File: src/rtl/mem_writeback_if.sv
// rtl/mem_writeback_if.sv - execute, data-memory and register-file writeback signal bundle
interface mem_writeback_if;
  logic        ex_valid;
  logic        ex_ready;
  logic [31:0] ex_result;
  logic [31:0] ex_addr;
  logic        ex_mem_write;
  logic        ex_mem_to_reg;
  logic [2:0]  ex_funct3;
  logic [4:0]  ex_dest_reg;
  logic        dmem_req;
  logic        dmem_we;
  logic [31:0] dmem_addr;
  logic [3:0]  dmem_be;
  logic [31:0] dmem_wdata;
  logic        dmem_ack;
  logic [31:0] dmem_rdata;
  logic        wb_we;
  logic [4:0]  wb_rd;
  logic [31:0] wb_data;
  logic        bus_err;
  logic        misalign_trap;

  modport master (
    input  ex_valid, ex_result, ex_addr, ex_mem_write, ex_mem_to_reg, ex_funct3, ex_dest_reg,
    input  dmem_ack, dmem_rdata,
    output ex_ready, dmem_req, dmem_we, dmem_addr, dmem_be, dmem_wdata,
    output wb_we, wb_rd, wb_data, bus_err, misalign_trap
  );

  modport slave (
    output ex_valid, ex_result, ex_addr, ex_mem_write, ex_mem_to_reg, ex_funct3, ex_dest_reg,
    output dmem_ack, dmem_rdata,
    input  ex_ready, dmem_req, dmem_we, dmem_addr, dmem_be, dmem_wdata,
    input  wb_we, wb_rd, wb_data, bus_err, misalign_trap
  );
endinterface

File: src/rtl/mem_writeback.sv
// rtl/mem_writeback.sv - RV32I memory/writeback stage with req/ack data bus and access timeout
// Optional MISALIGN_TRAP_EN: trap misaligned H/W accesses instead of ignoring low address bits.
module mem_writeback #(
  parameter int unsigned MEM_TIMEOUT = 255
) (
  input  logic            clk,
  input  logic            reset,
  mem_writeback_if.master bus
);
  typedef enum logic {IDLE, ACCESS} state_t;

  localparam logic [7:0] TIMEOUT = 8'(MEM_TIMEOUT);

  state_t      state_q, state_d;
  logic [7:0]  cnt_q, cnt_d;
  logic [29:0] word_q, word_d;
  logic [1:0]  lane_q, lane_d;
  logic [3:0]  be_q, be_d;
  logic [31:0] wdata_q, wdata_d;
  logic        we_q, we_d;
  logic [4:0]  rd_q, rd_d;
  logic [2:0]  f3_q, f3_d;
  logic        wb_we_q, wb_we_d;
  logic [4:0]  wb_rd_q, wb_rd_d;
  logic [31:0] wb_data_q, wb_data_d;
  logic        bus_err_q, bus_err_d;
  logic        trap_q, trap_d;

  logic [1:0]  a;
  logic        is_byte, is_half, mem_op, misaligned;
  logic [3:0]  be_new;
  logic [31:0] wdata_new;
  logic [7:0]  ld_byte;
  logic [15:0] ld_half;
  logic [31:0] ld_data;

  always_comb begin
    a         = bus.ex_addr[1:0];
    is_byte   = (bus.ex_funct3 == 3'b000) || (bus.ex_funct3 == 3'b100);
    is_half   = (bus.ex_funct3 == 3'b001) || (bus.ex_funct3 == 3'b101);
    mem_op    = bus.ex_mem_write || bus.ex_mem_to_reg;
`ifdef MISALIGN_TRAP_EN
    misaligned = is_half ? a[0] : (!is_byte && (a != 2'b00));
`else
    misaligned = 1'b0;
`endif
    be_new    = 4'b1111;
    wdata_new = bus.ex_result;
    if (is_byte) begin
      be_new    = 4'b0001 << a;
      wdata_new = {4{bus.ex_result[7:0]}};
    end else if (is_half) begin
      be_new    = a[1] ? 4'b1100 : 4'b0011;
      wdata_new = {2{bus.ex_result[15:0]}};
    end
  end

  // Unrecognised funct3 codes fall through to a full-word load.
  always_comb begin
    ld_byte = 8'(bus.dmem_rdata >> {lane_q, 3'b000});
    ld_half = lane_q[1] ? bus.dmem_rdata[31:16] : bus.dmem_rdata[15:0];
    case (f3_q)
      3'b000:  ld_data = {{24{ld_byte[7]}}, ld_byte};
      3'b100:  ld_data = {24'd0, ld_byte};
      3'b001:  ld_data = {{16{ld_half[15]}}, ld_half};
      3'b101:  ld_data = {16'd0, ld_half};
      default: ld_data = bus.dmem_rdata;
    endcase
  end

  // cnt_q holds the ordinal of the current ACCESS cycle, so the request
  // stays up for exactly MEM_TIMEOUT cycles before an unacknowledged abort.
  always_comb begin
    state_d   = state_q;
    cnt_d     = cnt_q;
    word_d    = word_q;
    lane_d    = lane_q;
    be_d      = be_q;
    wdata_d   = wdata_q;
    we_d      = we_q;
    rd_d      = rd_q;
    f3_d      = f3_q;
    wb_we_d   = 1'b0;
    wb_rd_d   = wb_rd_q;
    wb_data_d = wb_data_q;
    bus_err_d = 1'b0;
    trap_d    = 1'b0;
    case (state_q)
      IDLE: begin
        if (bus.ex_valid) begin
          if (!mem_op) begin
            wb_we_d   = (bus.ex_dest_reg != 5'd0);
            wb_rd_d   = bus.ex_dest_reg;
            wb_data_d = bus.ex_result;
          end else if (misaligned) begin
            trap_d = 1'b1;
          end else begin
            state_d = ACCESS;
            cnt_d   = 8'd1;
            word_d  = bus.ex_addr[31:2];
            lane_d  = a;
            we_d    = bus.ex_mem_write;
            be_d    = bus.ex_mem_write ? be_new : 4'b1111;
            wdata_d = wdata_new;
            rd_d    = bus.ex_dest_reg;
            f3_d    = bus.ex_funct3;
          end
        end
      end
      ACCESS: begin
        if (bus.dmem_ack) begin
          state_d = IDLE;
          cnt_d   = 8'd0;
          if (!we_q) begin
            wb_we_d   = (rd_q != 5'd0);
            wb_rd_d   = rd_q;
            wb_data_d = ld_data;
          end
        end else if (cnt_q == TIMEOUT) begin
          state_d   = IDLE;
          cnt_d     = 8'd0;
          bus_err_d = 1'b1;
        end else begin
          cnt_d = cnt_q + 8'd1;
        end
      end
      default: state_d = IDLE;
    endcase
  end

  always_ff @(posedge clk or posedge reset) begin
    if (reset) begin
      state_q   <= IDLE;
      cnt_q     <= 8'd0;
      word_q    <= 30'd0;
      lane_q    <= 2'd0;
      be_q      <= 4'd0;
      wdata_q   <= 32'd0;
      we_q      <= 1'b0;
      rd_q      <= 5'd0;
      f3_q      <= 3'd0;
      wb_we_q   <= 1'b0;
      wb_rd_q   <= 5'd0;
      wb_data_q <= 32'd0;
      bus_err_q <= 1'b0;
      trap_q    <= 1'b0;
    end else begin
      state_q   <= state_d;
      cnt_q     <= cnt_d;
      word_q    <= word_d;
      lane_q    <= lane_d;
      be_q      <= be_d;
      wdata_q   <= wdata_d;
      we_q      <= we_d;
      rd_q      <= rd_d;
      f3_q      <= f3_d;
      wb_we_q   <= wb_we_d;
      wb_rd_q   <= wb_rd_d;
      wb_data_q <= wb_data_d;
      bus_err_q <= bus_err_d;
      trap_q    <= trap_d;
    end
  end

  assign bus.ex_ready      = (state_q == IDLE);
  assign bus.dmem_req      = (state_q == ACCESS);
  assign bus.dmem_we       = we_q;
  assign bus.dmem_addr     = {word_q, 2'b00};
  assign bus.dmem_be       = be_q;
  assign bus.dmem_wdata    = wdata_q;
  assign bus.wb_we         = wb_we_q;
  assign bus.wb_rd         = wb_rd_q;
  assign bus.wb_data       = wb_data_q;
  assign bus.bus_err       = bus_err_q;
  assign bus.misalign_trap = trap_q;
endmodule
File: src/flat_wrapper.sv
// flat-port wrapper written by rule: the top's interface ports become plain ports
module mem_writeback_flat 
#(
  parameter int unsigned MEM_TIMEOUT = 255
)
  (clk, reset, bus_ex_valid, bus_ex_result, bus_ex_addr, bus_ex_mem_write, bus_ex_mem_to_reg, bus_ex_funct3, bus_ex_dest_reg, bus_dmem_ack, bus_dmem_rdata, bus_ex_ready, bus_dmem_req, bus_dmem_we, bus_dmem_addr, bus_dmem_be, bus_dmem_wdata, bus_wb_we, bus_wb_rd, bus_wb_data, bus_bus_err, bus_misalign_trap);
  mem_writeback_if bus_i ();
  input  logic clk;
  input  logic reset;
  input wire logic [$bits(bus_i.ex_valid)-1:0] bus_ex_valid;
  input wire logic [$bits(bus_i.ex_result)-1:0] bus_ex_result;
  input wire logic [$bits(bus_i.ex_addr)-1:0] bus_ex_addr;
  input wire logic [$bits(bus_i.ex_mem_write)-1:0] bus_ex_mem_write;
  input wire logic [$bits(bus_i.ex_mem_to_reg)-1:0] bus_ex_mem_to_reg;
  input wire logic [$bits(bus_i.ex_funct3)-1:0] bus_ex_funct3;
  input wire logic [$bits(bus_i.ex_dest_reg)-1:0] bus_ex_dest_reg;
  input wire logic [$bits(bus_i.dmem_ack)-1:0] bus_dmem_ack;
  input wire logic [$bits(bus_i.dmem_rdata)-1:0] bus_dmem_rdata;
  output wire logic [$bits(bus_i.ex_ready)-1:0] bus_ex_ready;
  output wire logic [$bits(bus_i.dmem_req)-1:0] bus_dmem_req;
  output wire logic [$bits(bus_i.dmem_we)-1:0] bus_dmem_we;
  output wire logic [$bits(bus_i.dmem_addr)-1:0] bus_dmem_addr;
  output wire logic [$bits(bus_i.dmem_be)-1:0] bus_dmem_be;
  output wire logic [$bits(bus_i.dmem_wdata)-1:0] bus_dmem_wdata;
  output wire logic [$bits(bus_i.wb_we)-1:0] bus_wb_we;
  output wire logic [$bits(bus_i.wb_rd)-1:0] bus_wb_rd;
  output wire logic [$bits(bus_i.wb_data)-1:0] bus_wb_data;
  output wire logic [$bits(bus_i.bus_err)-1:0] bus_bus_err;
  output wire logic [$bits(bus_i.misalign_trap)-1:0] bus_misalign_trap;
  assign bus_i.ex_valid = bus_ex_valid;
  assign bus_i.ex_result = bus_ex_result;
  assign bus_i.ex_addr = bus_ex_addr;
  assign bus_i.ex_mem_write = bus_ex_mem_write;
  assign bus_i.ex_mem_to_reg = bus_ex_mem_to_reg;
  assign bus_i.ex_funct3 = bus_ex_funct3;
  assign bus_i.ex_dest_reg = bus_ex_dest_reg;
  assign bus_i.dmem_ack = bus_dmem_ack;
  assign bus_i.dmem_rdata = bus_dmem_rdata;
  assign bus_ex_ready = bus_i.ex_ready;
  assign bus_dmem_req = bus_i.dmem_req;
  assign bus_dmem_we = bus_i.dmem_we;
  assign bus_dmem_addr = bus_i.dmem_addr;
  assign bus_dmem_be = bus_i.dmem_be;
  assign bus_dmem_wdata = bus_i.dmem_wdata;
  assign bus_wb_we = bus_i.wb_we;
  assign bus_wb_rd = bus_i.wb_rd;
  assign bus_wb_data = bus_i.wb_data;
  assign bus_bus_err = bus_i.bus_err;
  assign bus_misalign_trap = bus_i.misalign_trap;
  mem_writeback #(.MEM_TIMEOUT(MEM_TIMEOUT)) u_core (.clk(clk), .reset(reset), .bus(bus_i));
endmodule
File: config.mk
export PLATFORM = asap7
export DESIGN_NAME = mem_writeback_flat
export DESIGN_NICKNAME = d
export VERILOG_FILES = /design/src/rtl/mem_writeback_if.sv /design/src/rtl/mem_writeback.sv /design/src/flat_wrapper.sv
export SDC_FILE = /design/constraint.sdc
export NUM_CORES = 1
export LEC_CHECK = 0
export BUFFER_PORTS_ARGS = -buffer_cell BUFx4_ASAP7_75t_R
export CAP_MARGIN = 10
export CORE_ASPECT_RATIO = 2
export CORE_MARGIN = 1
export CORE_UTILIZATION = 31
export CORNER = BC
export CTS_CLUSTER_SIZE = 16
export DETAILED_ROUTE_END_ITERATION = 8
export PLACE_DENSITY = 0.56
export SLEW_MARGIN = 20
export SYNTH_ARGS = -nofsm -noshare
export SYNTH_HDL_FRONTEND = slang
export SYNTH_SLANG_ARGS = --single-unit
File: constraint.sdc
# times in ps, capacitances in fF
create_clock -name clk -period 810 [get_ports clk]
set_input_delay 162 -clock clk [delete_from_list [all_inputs] [get_ports clk]]
set_output_delay 162 -clock clk [all_outputs]
set_load 0.5 [all_outputs]
==> run summary, run 1 <==
Setup repair after global routing left no endpoint under its margin. The number of placement rows was 96; the number of buffers between clock root and the deepest sink was 2. For the sequential area share after synthesis, the log shows 44.5%.

The total congestion overflow after global routing is 0, and the number of buffers added to fix hold violations after cts is 0. For the post-route clock skew, the log shows 7.31 ps. The run gives 398 ps as the post-placement worst setup slack. For the largest net degree at the start of global routing, the log shows 76. Counting flops and latches in the post-synthesis netlist gives 125. STA classifies the critical path startpoint as a flip-flop. The setup slack on the worst flop-to-flop path was 439 ps; the time the worst path needs with I/O delays and setup was 428 ps.

The routed design uses 1590 µm of M3 wire. The number of gates resized after CTS was 0. From left edge to right edge, the die measures 15.1 µm. After the last flow step, the layout net total stands at 1,187. The run gives 2.33 GHz as the upper clock frequency limit. Measured against its own limit, the worst slew margin works out to 34.1%. The run gives 0 as the count of nets left with antenna violations after detail routing. The worst hold path begins at u_core.bus.dmem_wdata[12]$_DFFE_PP0P_.

For the cell count after synthesis, the log shows 772. Counting instances in the post-synthesis netlist gives the leading cell types as INVx1 (146), DFFASRHQNx1 (125), OA21x2 (71). The number of cell instances on the worst register-to-register path works out to 6. The number of slew-limit violations in the final report was 0; the total power density per cell area was 7670 nW/µm². The core region area is 339 µm². The total wirelength of the detailed-routed design is 3150 µm. During I/O placement, the number of pins put on the boundary was 221.

The run gives 2410 µm as the detailed placement HPWL. The class of the tightest hold or removal check was reg2reg. For the count of endpoints failing hold in the final timing report, the log shows 0.

For this run, asynchronously set or reset flops after synthesis account for 100%. The area taken by flip-flops and latches is 47.4 µm², and the worst voltage drop across the vdd grid is 0.00245 V. Once the clock tree was built, the setup fixing pass inserted 0 buffers. For the clock insertion delay at the later pin of the skew report, the log shows 62 ps. The global-route usage over all layers is 9.02%. TritonCTS built the clock tree. The portion of synthesized cell area occupied by the leading cell type works out to 44.5%. The H-tree generated during clock tree synthesis spans 4 levels.

Setup violations remaining at the end of the flow were counted as 0. The DRC violation count after routing is 0, and the number of distinct library cells after synthesis is 41. The multi-input combinational cells in the finished layout cover a total of 47.7 µm². The repair_antennas step left the layout with diodes totalling 0. The via count of the first global-routing pass is 7,577, and the number of buffer cells added on primary ports is 217. For the arrival time at the worst endpoint, the log shows 266 ps. Sorting the synthesized cells by area gives the leading types as DFFASRHQNx1 (44%), OA21x2 (6.8%), INVx1 (6.0%). The die covers 426 µm². At the pin with the least slew margin, the transition time is 211 ps.

The floorplan step set the die height to 28.2 µm. In this run, CTS created clock tree buffers numbering 17. Counting the fill cells in the layout gives 1,751. After clock tree synthesis, the clock-pin slew on the worst setup and hold paths is 9 ps.

For the iteration-0 DRC count of the detailed router, the log shows 153. The critical path endpoint category was a primary output. The startpoint identified for the worst register-to-register timing path is u_core.bus.dmem_req$_DFF_PP0_. The flow ran to the end, and the final reports show no timing, DRC or antenna violations. M4 wire length: 319 µm. Using the TritonRoute via totals, the vias-per-cell ratio works out to 6.47. Summing every instance area after synthesis gives 107 µm².

The root buffer cell is BUFx8. The average routed wire per standard cell is 2.46 µm. The clock net in this run drives a total of 125 sinks.

The pre-antenna-repair detailed-routing pass consisted of 4 iterations. The worst register-to-register path ends at u_core.rd_q[3]$_DFFE_PP0P_. The fraction of layout cells with a size suffix above 1 works out to 41.9%. The logs give 1 for the count of synthesis-stage warnings from yosys and 0.564 for the routability congestion estimate. Summed over all failing endpoints, the final setup total negative slack is 0 ps. Once routing completed, OpenROAD measured the worst setup slack at 382 ps. The analysis attributes to cell leakage a power of 75.7 nW. The critical path is of the reg2out type. The terminating pin of the worst hold path was u_core.bus.dmem_wdata[12]$_DFFE_PP0P_. Post-route M2 wirelength: 1120 µm.

The final critical path takes up 52.9% of the cycle. The worst endpoint required time was 648 ps. The synthesized design spends more area on one cell type than any other, namely DFFASRHQNx1. The first global-routing pass estimated 4640 µm of wire. The via count was 8,293. By instance count, the leading cell after synthesis is INVx1. The tool flagged a number of max-cap violations equal to 0. In this run the worst path has a maximum fanout of 55. The mean instance size in the synthesized netlist is 0.138 µm². The number of stages on the worst hold path is 1.

For this configuration, the core starts out at a cell density of 31.5%. Relative to the synthesized area, the layout overhead comes to 33.9%. Most frequently used flop master after synthesis: DFFASRHQNx1.
## routing by layer
layer  global-route usage, %  part of all wire, %  vias to the layer above
M1                         -                    -                     3061
M2                      18.4                   35                     4619
M3                      19.0                   51                      519
M4                      3.79                   10                       94
M5                      2.83                  3.8                        0
M6                         0                    0                        0
M7                         0                    0                        -
## through the flow
stage | cell area (µm²) | util (%) | hold WS [ps] | total power [mW] | cells
finish | 143 | 42.1 | 39.0 | 1.09 | 1281
global route | 143 | 42.1 | 40.2 | 1.13 | 1281
CTS | 143 | 42.1 | 39.7 | 1.10 | 1281
detailed placement | 135 | 39.9 | 39.5 | 0.739 | 1250
global placement | 135 | 39.9 | 39.2 | 0.737 | 1250
floorplan | 112 | - | 38.0 | 0.583 | 898
## flip-flops by register name, summed over array words and instances (netlist names)
name                   flops
u_core.cnt_q               8
u_core.word_q             30
u_core.rd_q                5
u_core.bus.wb_we           1
u_core.bus.dmem_we         1
u_core.lane_q              2
u_core.bus.dmem_be         4
u_core.bus.dmem_req        1
u_core.bus.wb_rd           5
u_core.f3_q                3
u_core.bus.wb_data        32
u_core.bus.dmem_wdata     32
u_core.bus.bus_err         1
## worst max-delay path by stage
stage,endpoint,cells after the start,startpoint
final,bus_dmem_req,3,u_core.bus.dmem_req$_DFF_PP0_
after detailed placement,u_core.word_q[0]$_DFFE_PP0P_,6,bus_ex_mem_write
after floorplan,u_core.bus.bus_err$_DFF_PP0_,1,reset
after global placement,u_core.word_q[1]$_DFFE_PP0P_,6,bus_ex_mem_to_reg
after CTS,bus_dmem_req,3,u_core.bus.dmem_req$_DFF_PP0_
after global routing,bus_dmem_req,3,u_core.bus.dmem_req$_DFF_PP0_
## power by group
part | switching [mW] | internal (mW) | leakage, nW
combinational | 0.150 | 0.224 | 53.4
sequential | 0.0478 | 0.309 | 15.1
clock | 0.117 | 0.245 | 7.22
total | 0.316 | 0.779 | 75.7
## cell type report
class	instances	share of cell area [%]
clock buffer	24	4.78
clock inverter	7	0.398
inverter	148	4.59
multi-input combinational	436	33.4
sequential	125	33.2
tap	192	3.92
tie	128	3.92
timing repair buffer	221	15.8
## placed cells by master, fill, tap and decap left out, types with 34 or more instances in the layout
master,count
TIEHIx1,125
OR2x2,38
INVx1,145
BUFx4,217
DFFASRHQNx1,125
NAND2x1,46
AO21x1,61
AOI21x1,48
OA211x2,34
OA21x2,71
## kinds of logic after synthesis
group | share of synthesized area, %
compound gates | 30.9
buf+inv | 10.7
simple gates | 13.8
flops | 44.5
other cells | 0.0821
## critical path, stage by stage (launching register included)
cell         delay [ps]
DFFASRHQNx1          39
BUFx3                42
INVx2                52
BUFx4                40
Note: power is estimated with default switching activity, not from simulation.
==> run 2: changes to the inputs <==
==> constraint.sdc (replaced) <==
# times in ps, capacitances in fF
create_clock -name clk -period 430 [get_ports clk]
set_input_delay 86 -clock clk [delete_from_list [all_inputs] [get_ports clk]]
set_output_delay 86 -clock clk [all_outputs]
set_load 0.5 [all_outputs]
==> run 2 against run 1 <==
Power grew 84%. Global-route usage is 0.14 points lower. Largest power group unchanged. Critical path type is now reg2reg. Worst setup slack worse by 260 ps. Via count barely moved. Clock skew rose by 0.45 ps. Largest cell class unchanged.
==> run summary, run 2 (same netlist as run 1, synthesis figures left out) <==
The tool flagged a number of max-cap violations equal to 0. The number of clock buffers added by TritonCTS is 17. The via count is 8,292, and the number of slew-limit violations in the final report is 0.

The global-route usage over all layers came out at 8.88%. In the routed design, unresolved DRC markers number 0. The first global-routing pass estimated 4560 µm of wire. The largest net degree at the start of global routing is 59.

Post-route clock period utilization: 71.5%. In this run the tool buffered the top-level ports with 217 buffer cells. The critical path endpoint category is a flip-flop. After the first detailed-routing iteration, the DRC count stood at 191.

The final net count was 1,191; the transition time of the tightest slew-check pin was 156 ps. Once the clock tree was built, the resizer swapped 0 gates to a different size. In this design, the largest share of critical-path delay is due to compound AO/OA/AOI/OAI gates.

The power consumption is 2.01 mW, and the number of buffers between clock root and the deepest sink is 2. STA classifies the critical path startpoint as a flip-flop. The average vias per placed instance was 6.45; the largest stage delay on the critical path was 79 ps. The number of buffers inserted to repair setup after CTS is 0, and the total congestion overflow after global routing is 0. The number of placement rows was 96. The layout overhead on the synthesized area works out to 34.0%. The clock insertion delay at the later pin of the skew report is 63 ps. For the final database, setup skew stands at 7.76 ps. The fraction of layout cells with a size suffix above 1 is 42.1%. The library cell used most frequently in the layout, excluding fill and tap cells, is BUFx4.

In this run the worst path has a maximum fanout of 26. Time the worst path needs with I/O delays and setup: 308 ps. CTS clock-pin slew for the worst setup and hold paths: 10 ps. The congestion estimate from routability-driven global placement came to 0.567. The total power density per cell area is 14,100 nW/µm².

The highest-delay cell along the critical path was DFFASRHQNx1. Setup total negative slack on the finished layout was measured at 0 ps. The routed design has 3110 µm of wire.

Setup slack on the critical path of the routed design comes to 122 ps. The flow ran to the end, and the final reports show no timing, DRC or antenna violations. TritonCTS built the clock tree. STA puts the critical path data arrival time at 350 ps.

At the placement stage, the worst setup path has a slack of 129 ps. For this run, the detailed router's first-pass iteration total came to 4. Leakage component of the power: 75.6 nW. 0 antenna diodes ended up in the layout. The tools report the filler cell count in the final layout as 1,778.

Traced cell by cell, the critical path runs through INVx3 -> AND4x1 -> AO22x1 -> OA31x2. The initial utilization of the core area, before any placement, comes to 31.5%. For this run, the top clock speed supported by timing is 3.25 GHz. The width of the die works out to 15.1 µm.

In this run the standard cell core region covers 339 µm². The number of ports placed on the die boundary is 221. The class of the tightest hold or removal check is reg2reg.

The tools report the die footprint as 426 µm². Critical path start-end classification: reg2reg. In this run the tightest slew margin relative to its limit is 51.2%. Setup repair after global routing left no endpoint under its margin. Setup violations remaining at the end of the flow were counted as 0. The run gives 0 as the number of buffers added to fix hold violations after cts.

The count of nets left with antenna violations once routing finished came out at 0. The count of endpoints failing hold in the final timing report is 0. The root buffer cell chosen for the clock tree is BUFx8. The worst voltage drop across the vdd grid is 0.00385 V. The top cell types in the final layout, fill and taps aside, are BUFx4 (217), INVx1 (145), DFFASRHQNx1 (125), TIEHIx1 (125), OA21x2 (71). The worst endpoint required time was 473 ps; the detailed placement HPWL was 2450 µm.

The via count of the first global-routing pass is 7,564, and the H-tree level count is 4. The total number of clock tree sinks was 125. The number of buffers and inverters on the critical path is 1. The average routed wire per standard cell was 2.41 µm; the vertical die dimension was 28.2 µm.
-- run 2: changes by cell type in the layout (fill, tap and decap cells not counted), sizes merged --
cell,delta
INV,+5
-- run 2: final timing paths --
| kind | startpoint | to | slack, ps | cells past startpoint |
|---|---|---|---|---|
| worst max-delay path | u_core.lane_q[1]$_DFFE_PP0P_ | u_core.bus.wb_data[16]$_DFFE_PP0P_ | 122 | 4 |
| worst min-delay path | u_core.bus.dmem_be[0]$_DFFE_PP0P_ | u_core.bus.dmem_be[0]$_DFFE_PP0P_ | 40 | 1 |
| worst max register to register | u_core.lane_q[1]$_DFFE_PP0P_ | u_core.bus.wb_data[16]$_DFFE_PP0P_ | 122 | 4 |
| worst min register to register | u_core.bus.dmem_be[0]$_DFFE_PP0P_ | u_core.bus.dmem_be[0]$_DFFE_PP0P_ | 40 | 1 |
| max in group asynchronous | reset | u_core.bus.wb_data[9]$_DFFE_PP0P_ | 284 | 3 |
| min in group asynchronous | reset | u_core.bus.dmem_wdata[5]$_DFFE_PP0P_ | 43 | 2 |
-- run 2: layout make-up --
| cell class | instances | area [µm²] | share of cell area (%) |
|---|---|---|---|
| multi-input cells | 436 | 47.7 | 33.4 |
| flip-flops and latches | 125 | 47.4 | 33.2 |
| repair buffers | 225 | 23.0 | 16.1 |
| inverters | 148 | 6.55 | 4.59 |
| clock buffers | 20 | 5.89 | 4.13 |
| well taps | 192 | 5.60 | 3.92 |
| tie cells | 128 | 5.60 | 3.92 |
| clock inverters | 12 | 1.04 | 0.725 |
-- run 2: worst register-to-register path: cells and delay by family, from the launching register on --
kind                   cells  stage delay, ps
AO/OA/AOI/OAI              2             131
flip-flops                 1              79
buffers and inverters      1              51
AND/OR/NAND/NOR            1              30
-- run 2: metal layers --
layer / vias to the layer above / global-route usage [%] / routed length (µm)
M1: 3070 / - / -
M2: 4617 / 18.7 / 1140
M3: 517 / 18.3 / 1560
M4: 88 / 3.37 / 293
M5: 0 / 3.01 / 118
M6: 0 / 0 / 0
M7: - / 0 / 0
-- run 2: power by group --
part	internal, mW	total [mW]	leakage [nW]	switching, mW
sequential	0.582	0.672	15.1	0.0895
clock	0.408	0.637	6.67	0.229
combinational	0.420	0.704	53.9	0.284
total	1.41	2.01	75.6	0.603
-- run 2: metrics by stage --
stage / utilization (%) / hold slack [ps] / std cells / instance area [µm²]
2_1_floorplan: - / 38.0 / 898 / 112
3_5_place_dp: 40.1 / 39.4 / 1254 / 136
3_3_place_gp: 40.1 / 39.3 / 1254 / 136
5_1_grt: 42.1 / 40.5 / 1286 / 143
6_report: 42.1 / 39.5 / 1286 / 143
4_1_cts: 42.1 / 39.8 / 1286 / 143
==> run 3: changes to the inputs <==
==> constraint.sdc (replaced) <==
# times in ps, capacitances in fF
create_clock -name clk -period 300 [get_ports clk]
set_input_delay 60 -clock clk [delete_from_list [all_inputs] [get_ports clk]]
set_output_delay 60 -clock clk [all_outputs]
set_load 0.5 [all_outputs]
==> run 3 against run 2 <==
Final cell count increased by 0.70%. Clock skew increased by 4.7 ps. Sequential share of layout area decreased by 0.24 points. Critical path type is now reg2out. Largest power group unchanged. Highest routed layer is now M6.
==> run summary, run 3 (same netlist as run 1, synthesis figures left out) <==
The flow ran to the end, and the final reports show no timing, DRC or antenna violations. For the global-route usage over all layers, the log shows 8.95%. VDD sags by at most 0.00630 V.

The run gives 0 as the max-capacitance violation count. The detailed placement HPWL is 2500 µm. Critical path start-end classification: reg2out.

Clock tree synthesis found a total of 125 sinks. Once the floorplan was initialized, standard cells occupied 31.5% of the core. The upper clock frequency limit is 3.58 GHz.

The switching share of total power came out at 29.9%. The worst pin sits at a relative slew slack of 48.6%. At the worst endpoint, the arrival time is 219 ps. The final layout contains routed wiring with a total length of 3140 µm.

Startpoint type of the worst setup path: a flip-flop. The filler cell count in the final layout is 1,753, and the count of nets left with antenna violations after detail routing is 0. In the final layout, the share of cells above drive strength 1 is 42.6%. The capturing point of the worst reg2reg path was u_core.bus.dmem_wdata[9]$_DFFE_PP0P_. Final hold analysis gives a worst-case slack of 19.4 ps.

In the layout the commonest cells are BUFx4 (217), INVx1 (145), DFFASRHQNx1 (125), TIEHIx1 (125), OA21x2 (71). The width of the die is 15.1 µm. The repair_antennas step left the layout with diodes totalling 0. Setup total negative slack on the finished layout was measured at 0 ps. Walking the worst path, the cells encountered are BUFx3 -> BUFx4.

In this run, the combinational gates consume 35.3% of the power. The most common library cell in the layout ignoring fill and taps is BUFx4. The tools report the setup slack on the worst flop-to-flop path as 51 ps. The worst setup path is captured at a primary output. For the number of slew-limit violations in the final report, the log shows 0.

The time the worst path needs with I/O delays and setup came out at 279 ps. For the via count, the log shows 8,412. Root buffer cell: BUFx8.

After floorplanning, the core was sized to cover 339 µm². Counting instances, the worst hold path has a depth of 2. The die covers 426 µm². For the pin with the worst max-slew slack, the measured transition is 164 ps. The total setup violations reported at the end of the flow is 0, and the number of ports placed on the die boundary is 221. For this block, wires on M2 add up to 1100 µm. The number of buffers added to fix hold violations after cts was 0; the average vias per placed instance was 6.50. The internal portion of the total power is 2.04 mW. For the worst-skew pair, the clock arrives at the later sink with an insertion delay of 64 ps. For the H-tree level count, the log shows 4.

Of the total power, registers draw 32.8%. For this run, the slowest stage of the critical path takes 64 ps. The count of buffers added on input and output ports is 217.

Dividing the detail-routed wire length by the instance count gives 2.43 µm. In the final design database the tool counted 1,200 nets. The DRC violation count after routing came out at 0. The largest individual stage delay along the critical path comes from the cell DFFASRHQNx1. The number of cells on the worst reg-to-reg path is 5.

The leakage component of the power is 76.6 nW. The via count of the first global-routing pass came out at 7,739. In this run, CTS created clock tree buffers numbering 17.

Setup repair after global routing left no endpoint under its margin. The run gives 0 as the total congestion overflow after global routing. The number of buffers between clock root and the deepest sink came out at 2. The area growth from synthesis to layout is 34.9%. The maximum fanout count along the critical path is 47. After layout, the worst path uses 93.1% of the clock period. TritonCTS built the clock tree. The total power density per cell area is 20,300 nW/µm². Terminating pin of the worst hold path: u_core.rd_q[3]$_DFFE_PP0P_.

The initialized floorplan defines 96 standard-cell rows. The run gives 61 as the largest net degree at the start of global routing. The number of buffers inserted to repair setup after CTS is 0, and the routability congestion estimate is 0.600.

The first TritonRoute pass finished after 4 iterations. The min-delay analysis places its worst path in the category in2reg. In this run the vertical extent of the chip is 28.2 µm. The routed design uses 296 µm of M4 wire. The tools report the number of instances resized during post-cts repair as 0.

The first global-routing pass estimated 4640 µm of wire. In this run the most critical hold path is launched from bus_ex_dest_reg[3]. The logs give 240 ps for the worst endpoint required time and 0 for the count of endpoints failing hold in the final timing report. For the final database, setup skew stands at 12.5 ps. The share of total power dissipated in the clock network is 31.9%.

The iteration-0 DRC count of the detailed router came out at 166. The CTS clock-pin slew for the worst setup and hold paths is 10 ps. Reg-to-reg startpoint: u_core.bus.dmem_req$_DFF_PP0_. In this run the power spent charging and discharging nets is 0.872 mW. The run gives 1640 µm as the wire length on M3.
run 3: cell type report:
type                            instances  area [µm²]  area share [%]
Inverter                              148        6.55            4.55
Sequential cell                       125        47.4            33.0
Clock inverter                         11       0.977           0.679
Multi-Input combinational cell        436        47.7            33.2
Tie cell                              128        5.60            3.89
Clock buffer                           21        6.02            4.19
Tap cell                              192        5.60            3.89
Timing Repair Buffer                  234        24.0            16.7
run 3: layer usage:
metal  track usage, %  vias to the layer above  part of all wire [%]
M6                  0                        0                 0.064
M5               2.60                        2                   3.2
M7                  0                        -                     0
M1                  -                     3088                     -
M3               19.3                      478                    52
M2               18.2                     4740                    35
M4               3.45                      104                   9.4
run 3: how the worst max path moves through the flow:
stage | slack [ps] | cells after the start | from | end
after floorplan | 8 | 1 | reset | u_core.bus.bus_err$_DFF_PP0_
after CTS | 22 | 2 | u_core.bus.dmem_req$_DFF_PP0_ | bus_ex_ready
after global routing | 15 | 2 | u_core.bus.dmem_req$_DFF_PP0_ | bus_ex_ready
after detailed placement | 62 | 6 | bus_ex_valid | u_core.bus.dmem_wdata[13]$_DFFE_PP0P_
after global placement | 63 | 6 | bus_ex_valid | u_core.bus.dmem_wdata[10]$_DFFE_PP0P_
final | 21 | 2 | u_core.bus.dmem_req$_DFF_PP0_ | bus_ex_ready
run 3: critical path: cells and delay by family, from the launching register on:
kind	cells	cell delay [ps]
buf+inv	2	85
flops	1	64
run 3: power groups by stage:
stage                     Combinational [mW]  Sequential, mW  Clock, mW
after floorplan                        0.622           0.951          0
after global placement                  1.03           0.969          0
after detailed placement                1.04           0.969          0
after CTS                               1.04           0.959      0.935
after global routing                    1.08           0.968      0.960
final                                   1.03           0.957      0.928
run 3: per-stage QoR:
stage	setup slack, ps	instances	power, mW	utilization (%)	area, µm²
final	20.6	1295	2.91	42.5	144
after global routing	14.8	1295	3.01	42.5	144
after CTS	22.1	1295	2.93	42.5	144
after global placement	62.7	1263	2.00	40.4	137
after detailed placement	61.5	1263	2.00	40.4	137
after floorplan	7.77	898	1.57	-	112
